==> src/rtl/agusec_fault_pipe_pkg.sv <==
// agusec_fault_pipe_pkg
// Shared definitions for the AGU security fault pipe.
// Holds the fault-record field widths and the packed fault-record struct
// that the output stage and the fault FIFO exchange. The pointer-field
// macro below falls back to the struct-header layout when the shared header
// has not already provided it.

`ifndef PTR_EXP
`define PTR_EXP 63:59
`endif

package agusec_fault_pipe_pkg;

  localparam int FREC_II_W   = 10;
  localparam int FREC_EXP_W  = 5;
  localparam int FREC_ADDR_W = 40;

  // The recorded address is the checked pointer with the low nibble dropped.
  localparam int ADDR_LSB = 4;
  localparam int ADDR_MSB = ADDR_LSB + FREC_ADDR_W - 1;

  typedef struct packed {
    logic [FREC_II_W-1:0]   ii;
    logic [FREC_EXP_W-1:0]  exp;
    logic [FREC_ADDR_W-1:0] addr;
  } agusec_frec_t;

endpackage

==> src/rtl/agusec_fault_fifo.sv <==
// agusec_fault_fifo
// Small fault-record FIFO drained by the exception unit.
// Ports:
//   clk, rst      clock and synchronous active-high reset
//   push, push_rec  write a fault record (dropped and counted when full)
//   pop           consume the head entry (ignored while empty)
//   clr           empty the FIFO and clear the overflow bookkeeping
//   valid, head   FIFO non-empty and combinational head entry
//   ovf, drops    sticky overflow flag and saturating drop counter

module agusec_fault_fifo
  import agusec_fault_pipe_pkg::*;
#(
  parameter int DEPTH = 4,
  parameter int CNT_W = 8
) (
  input  logic               clk,
  input  logic               rst,
  input  logic               push,
  input  agusec_frec_t       push_rec,
  input  logic               pop,
  input  logic               clr,
  output logic               valid,
  output agusec_frec_t       head,
  output logic               ovf,
  output logic [CNT_W-1:0]   drops
);

  localparam int AW = $clog2(DEPTH);
  localparam int PW = AW + 1;

  agusec_frec_t mem [DEPTH];
  logic [PW-1:0] wr_ptr;
  logic [PW-1:0] rd_ptr;

  logic empty;
  logic full;
  logic do_pop;
  logic do_push;
  logic do_drop;

  // Pointers carry one extra wrap bit: equal pointers mean empty, equal
  // indices with differing wrap bits mean full.
  assign empty = (wr_ptr == rd_ptr);
  assign full  = (wr_ptr[PW-1] != rd_ptr[PW-1]) &&
                 (wr_ptr[AW-1:0] == rd_ptr[AW-1:0]);

  // A same-cycle pop frees the slot a full-FIFO push needs.
  assign do_pop  = pop & ~empty;
  assign do_push = push & (~full | do_pop);
  assign do_drop = push & full & ~do_pop;

  assign valid = ~empty;
  assign head  = mem[rd_ptr[AW-1:0]];

  // Clear wins over any same-cycle push or pop; the discarded push is not
  // counted as a drop.
  always_ff @(posedge clk) begin
    if (rst) begin
      wr_ptr <= '0;
      rd_ptr <= '0;
      ovf    <= 1'b0;
      drops  <= '0;
      for (int i = 0; i < DEPTH; i++) begin
        mem[i] <= '0;
      end
    end else if (clr) begin
      wr_ptr <= '0;
      rd_ptr <= '0;
      ovf    <= 1'b0;
      drops  <= '0;
    end else begin
      if (do_push) begin
        mem[wr_ptr[AW-1:0]] <= push_rec;
        wr_ptr <= wr_ptr + 1'b1;
      end
      if (do_pop) begin
        rd_ptr <= rd_ptr + 1'b1;
      end
      if (do_drop) begin
        ovf <= 1'b1;
        if (~&drops) begin
          drops <= drops + 1'b1;
        end
      end
    end
  end

endmodule

==> src/rtl/agusec_fault_pipe.sv <==
// agusec_fault_pipe
// Registered stage after the AGU security range check. Presents a
// one-cycle-delayed pass/fault verdict to the load/store queue and records
// every faulting access in a fault FIFO for the exception unit.
// Ports:
//   clk, rst                 clock and synchronous active-high reset
//   stall, flush             hold the output stage / kill the in-flight op
//   in_en, in_ptr, in_ok, in_ii   AGU check result (in_ok=1 means pass)
//   out_en, out_fault, out_ii     registered verdict
//   fq_valid, fq_ii, fq_exp, fq_addr   fault FIFO head
//   fq_pop, fq_clr           drain / empty the fault FIFO
//   fq_ovf, fq_drops         sticky overflow and saturating drop count

module agusec_fault_pipe
  import agusec_fault_pipe_pkg::*;
#(
  parameter int DEPTH = 4,
  parameter int II_W  = FREC_II_W,
  parameter int CNT_W = 8
) (
  input  logic                   clk,
  input  logic                   rst,
  input  logic                   stall,
  input  logic                   flush,
  input  logic                   in_en,
  input  logic [63:0]            in_ptr,
  input  logic                   in_ok,
  input  logic [II_W-1:0]        in_ii,
  output logic                   out_en,
  output logic                   out_fault,
  output logic [II_W-1:0]        out_ii,
  output logic                   fq_valid,
  output logic [II_W-1:0]        fq_ii,
  output logic [FREC_EXP_W-1:0]  fq_exp,
  output logic [FREC_ADDR_W-1:0] fq_addr,
  input  logic                   fq_pop,
  input  logic                   fq_clr,
  output logic                   fq_ovf,
  output logic [CNT_W-1:0]       fq_drops
);

  logic         acc;
  logic         push;
  agusec_frec_t push_rec;
  agusec_frec_t head;

  assign acc  = in_en & ~stall & ~flush;
  // A flush or stall in the same cycle suppresses the record through acc.
  assign push = acc & ~in_ok;

  assign push_rec.ii   = in_ii;
  assign push_rec.exp  = in_ptr[`PTR_EXP];
  assign push_rec.addr = in_ptr[ADDR_MSB:ADDR_LSB];

  // Flush beats stall; a stall without flush freezes the whole output stage,
  // and an idle cycle clears the valid/fault pair but keeps the last index.
  always_ff @(posedge clk) begin
    if (rst) begin
      out_en    <= 1'b0;
      out_fault <= 1'b0;
      out_ii    <= '0;
    end else if (flush) begin
      out_en    <= 1'b0;
      out_fault <= 1'b0;
    end else if (!stall) begin
      if (in_en) begin
        out_en    <= 1'b1;
        out_fault <= ~in_ok;
        out_ii    <= in_ii;
      end else begin
        out_en    <= 1'b0;
        out_fault <= 1'b0;
      end
    end
  end

  agusec_fault_fifo #(
    .DEPTH (DEPTH),
    .CNT_W (CNT_W)
  ) u_fifo (
    .clk      (clk),
    .rst      (rst),
    .push     (push),
    .push_rec (push_rec),
    .pop      (fq_pop),
    .clr      (fq_clr),
    .valid    (fq_valid),
    .head     (head),
    .ovf      (fq_ovf),
    .drops    (fq_drops)
  );

  assign fq_ii   = head.ii;
  assign fq_exp  = head.exp;
  assign fq_addr = head.addr;

endmodule

==> config.mk <==
export PLATFORM = asap7
export DESIGN_NAME = agusec_fault_pipe
export DESIGN_NICKNAME = d
export VERILOG_FILES = /design/src/rtl/agusec_fault_pipe_pkg.sv /design/src/rtl/agusec_fault_fifo.sv /design/src/rtl/agusec_fault_pipe.sv
export SDC_FILE = /design/constraint.sdc
export NUM_CORES = 1
export LEC_CHECK = 0
export ABC_AREA = 1
export ABC_CLOCK_PERIOD_IN_PS = 190
export BUFFER_PORTS_ARGS = -buffer_cell BUFx2_ASAP7_75t_R
export CAP_MARGIN = 20
export CORE_AREA = 1 1 19.9 20.1
export CORNER = BC
export DETAILED_ROUTE_END_ITERATION = 7
export DIE_AREA = 0 0 20.9 21.1
export PLACE_DENSITY = 0.82
export REMOVE_ABC_BUFFERS = 1
export SLEW_MARGIN = 20
export SYNTH_ARGS = -nofsm -noshare
export SYNTH_HDL_FRONTEND = slang
export SYNTH_SLANG_ARGS = --single-unit
==> constraint.sdc <==
# times in ps, capacitances in fF
create_clock -name clk -period 190 [get_ports clk]
set_clock_uncertainty 5 [all_clocks]
set_input_delay 19 -clock clk [delete_from_list [all_inputs] [get_ports clk]]
set_output_delay 19 -clock clk [all_outputs]
set_load 0.5 [all_outputs]
==> results_dict.tcl <==
set metrics [dict create \
    fin_util 0.7007 \
    reg2reg_depth 11 \
    clk_latency_ps 76 \
    worstSetupPathType "register to output port" \
    vias_per_cell 7.228 \
    yosysSeqAreaShare 0.3813 \
    synthCells 1355 \
    syn_avg_cell_area_sq_um 0.1405 \
    cts_inserted_buffers 29 \
    yosysTopAreaCell "DFFHQNx1" \
    die_h_um 21.10 \
    min_from "in_ii[0]" \
    grt_max_degree 56 \
    slew-limit-headroom 0.6100 \
    final.fill_count 1358 \
    htree_levels 1 \
    start_util 0.5347 \
    hold-worst-slack_ps 3.953 \
    finalSetupViolations 276 \
    synthFlopType "DFFHQNx1" \
    place.gp.congestion 0.5459 \
    path_common_cell "AO21x1" \
    p_leak_nw 178.0 \
    nets 1903 \
    path_max_fanout 39 \
    r2r_slack_ps -41 \
    ys_warn_count 1 \
    max_freq_ghz 3.532 \
    dp_hpwl_um 2652 \
    whs_endpoint "u_fifo.mem[3][45]" \
    first_global_vias 13800 \
    fp.dieW_um 20.90 \
    grt_overflow_total 0 \
    vdd_drop_max_mv 7.144 \
    rows 70 \
    cts_sinks 249 \
    post-route-worst-setup-slack_ps -93.11 \
    slowest_stage "DFFHQNx1" \
    rsz0062_at_grt "true" \
    grt_usage 0.1228 \
    worstReg2RegEnd "u_fifo.mem[0][27]" \
    cpPeakStageDelay_ps 47 \
    end_kind "output port" \
    synth-seq-cells 249 \
    area_growth_pct 31.05 \
    setup_tns_ps -10734 \
    dr.pass1.iters 4 \
    drc_errors 0 \
    rr_startpoint "u_fifo.wr_ptr[0]" \
    synth_common_cells "DFFHQNx1 (249), OAI21x1 (231), AO21x1 (222)" \
    maxSlewViolCount 0 \
    diodes 0 \
    dieArea_sq_um 441.0 \
    synth.most_common_cell "DFFHQNx1" \
    synth_cell_type_count 24 \
    ctsLongestPathBuffers 3 \
    worstMarginPinSlew_ps 124.8 \
    grt_first_pass_wirelength_um 7113 \
    cp.arrival_ps 259 \
    place_area_sq_um 206.8 \
    maxCapViolations 0 \
    fin_cells 1984 \
    crit_chain "BUFx6f -> AO21x1 -> AO21x1 -> NAND2x1 -> BUFx2" \
    cts_tree "done" \
    violations "negative setup slack" \
    post-route-period-util 1.490 \
    required_ps 166 \
    drtIter0Drc 250 \
    wl_per_cell_um 2.332 \
    power.density_nw_per_um2 17470 \
    final_area_sq_um 249.6 \
    netlist_top_cells_area "DFFHQNx1 (38%), OAI21x1 (14%), NAND3x1 (14%), AO21x1 (10%), NAND2x1 (6.8%)" \
    drive_gt1_frac 0.3883 \
    synth_top_area_frac 0.3813 \
    syn-cell-area_sq_um 190.4 \
    antenna_left 0 \
    clk_pin_slew_ps 13 \
    io_pins 159 \
    cts_root_buf "BUFx4" \
    holdPathStages 6 \
    start_kind "register" \
    via_count 14340 \
    dpl.cell_count 1622 \
    numPortBuffers 139 \
    ys_async_sr_fraction 0 \
    routed_wl_um 4626 \
    run_status "finished with violations" \
    hold_viol_final 0 \
    hold_class "primary input to register" \
    finalCriticalPeriod_ps 283.1 \
    core_sq_um 356.2 \
]
## registers in the layout, indices dropped and copies added, names as in the netlist, named ones only
signal	count
u_fifo.mem	220
out_ii	10
u_fifo.drops	8
u_fifo.rd_ptr	3
u_fifo.wr_ptr	3
out_en	1
out_fault	1
u_fifo.ovf	1
## metrics by stage
step                power [mW]  setup slack (ps)
global placement         2.394            -13.50
global route             4.441            -94.01
floorplan                2.236            -452.0
detailed placement       2.397            -17.29
CTS                      4.329            -66.03
finish                   4.359            -93.11
## cell families (layout without fill, tap and decap cells)
kind of cell / count (synthesis) / after routing / share of synthesized area
AOI/OAI and AO/OA: 479 / 479 / 0.2591
xor gates and xnor gates: 16 / 16 / 0.01347
buffers and inverters: 217 / 706 / 0.08475
DFF: 249 / 249 / 0.3813
and+or+nand+nor: 394 / 394 / 0.2614
## power by group
group / total [mW] / internal (mW) / switching, mW
Combinational: 0.554 / 0.285 / 0.269
Sequential: 2.01 / 2.00 / 0.0104
Clock: 1.80 / 1.05 / 0.748
Total: 4.36 / 3.33 / 1.03
## critical path: cells and delay by family (launching register included)
family / cells / cell delay (ps)
AO/OA/AOI/OAI: 2 / 50
buffers and inverters: 2 / 37
flip-flops: 1 / 47
AND/OR/NAND/NOR: 1 / 11
## layer usage
metal	wire length, um	vias to the layer above	share of wire	global-route usage
M5	97	0	0.021	0.02106
M3	2421	919	0.52	0.2657
M2	1599	7836	0.35	0.2770
M4	506	121	0.11	0.02887
M6	0	0	0	0
M7	0	-	0	0
M1	-	5464	-	-
## worst max-delay path by stage
stage,cells past startpoint,slack (ps),endpoint
2_1_floorplan,4,-452,fq_addr[0]
3_3_place_gp,7,-14,u_fifo.mem[1][43]
3_5_place_dp,7,-17,u_fifo.mem[1][10]
4_1_cts,6,-66,fq_ii[7]
5_1_grt,5,-94,fq_ii[7]
6_report,5,-93,fq_ii[7]
## cell usage in the layout (no fill, tap or decap), types with 2 or more instances in the layout
cell      instances
OAI21x1         231
BUFx6f           63
BUFx3            68
AO21x1          222
NOR3x1            2
XNOR2x2           4
BUFx24            2
INVx2             2
NOR2x2            5
NOR2x1           18
OA211x2          10
BUFx8            26
BUFx12f          56
INVx3             2
BUFx2           376
BUFx4             5
INVx1            89
NAND3x2           2
AOI21x1          10
AND2x2            4
NAND3x1         166
BUFx12            7
NAND2x1         136
OA21x2            5
NAND2x2          56
AND3x1            5
DFFHQNx1        248
XOR2x2           12
BUFx4f            7
## area by class of cell
class,count,area [sq um],area share
Clock inverter,3,0.2479,0.0009931
Inverter,92,4.097,0.01642
Timing Repair Buffer,560,58.10,0.2328
Clock buffer,51,7.844,0.03143
Tap cell,140,4.082,0.01636
Multi-Input combinational cell,889,102.6,0.4110
Sequential cell,249,72.62,0.2910
## timing repair
| item | CTS | global route |
|---|---|---|
| hold endpoints to repair | 249 | 3 |
| gates cloned | 27 | 2 |
| setup buffers | 41 | 14 |
| endpoints found under the setup margin | 276 | 279 |
| hold buffers | 238 | 2 |
| resized for setup | 145 | 74 |
| pin swaps | 103 | 91 |
No activity file was read; power rests on OpenSTA's default activity.
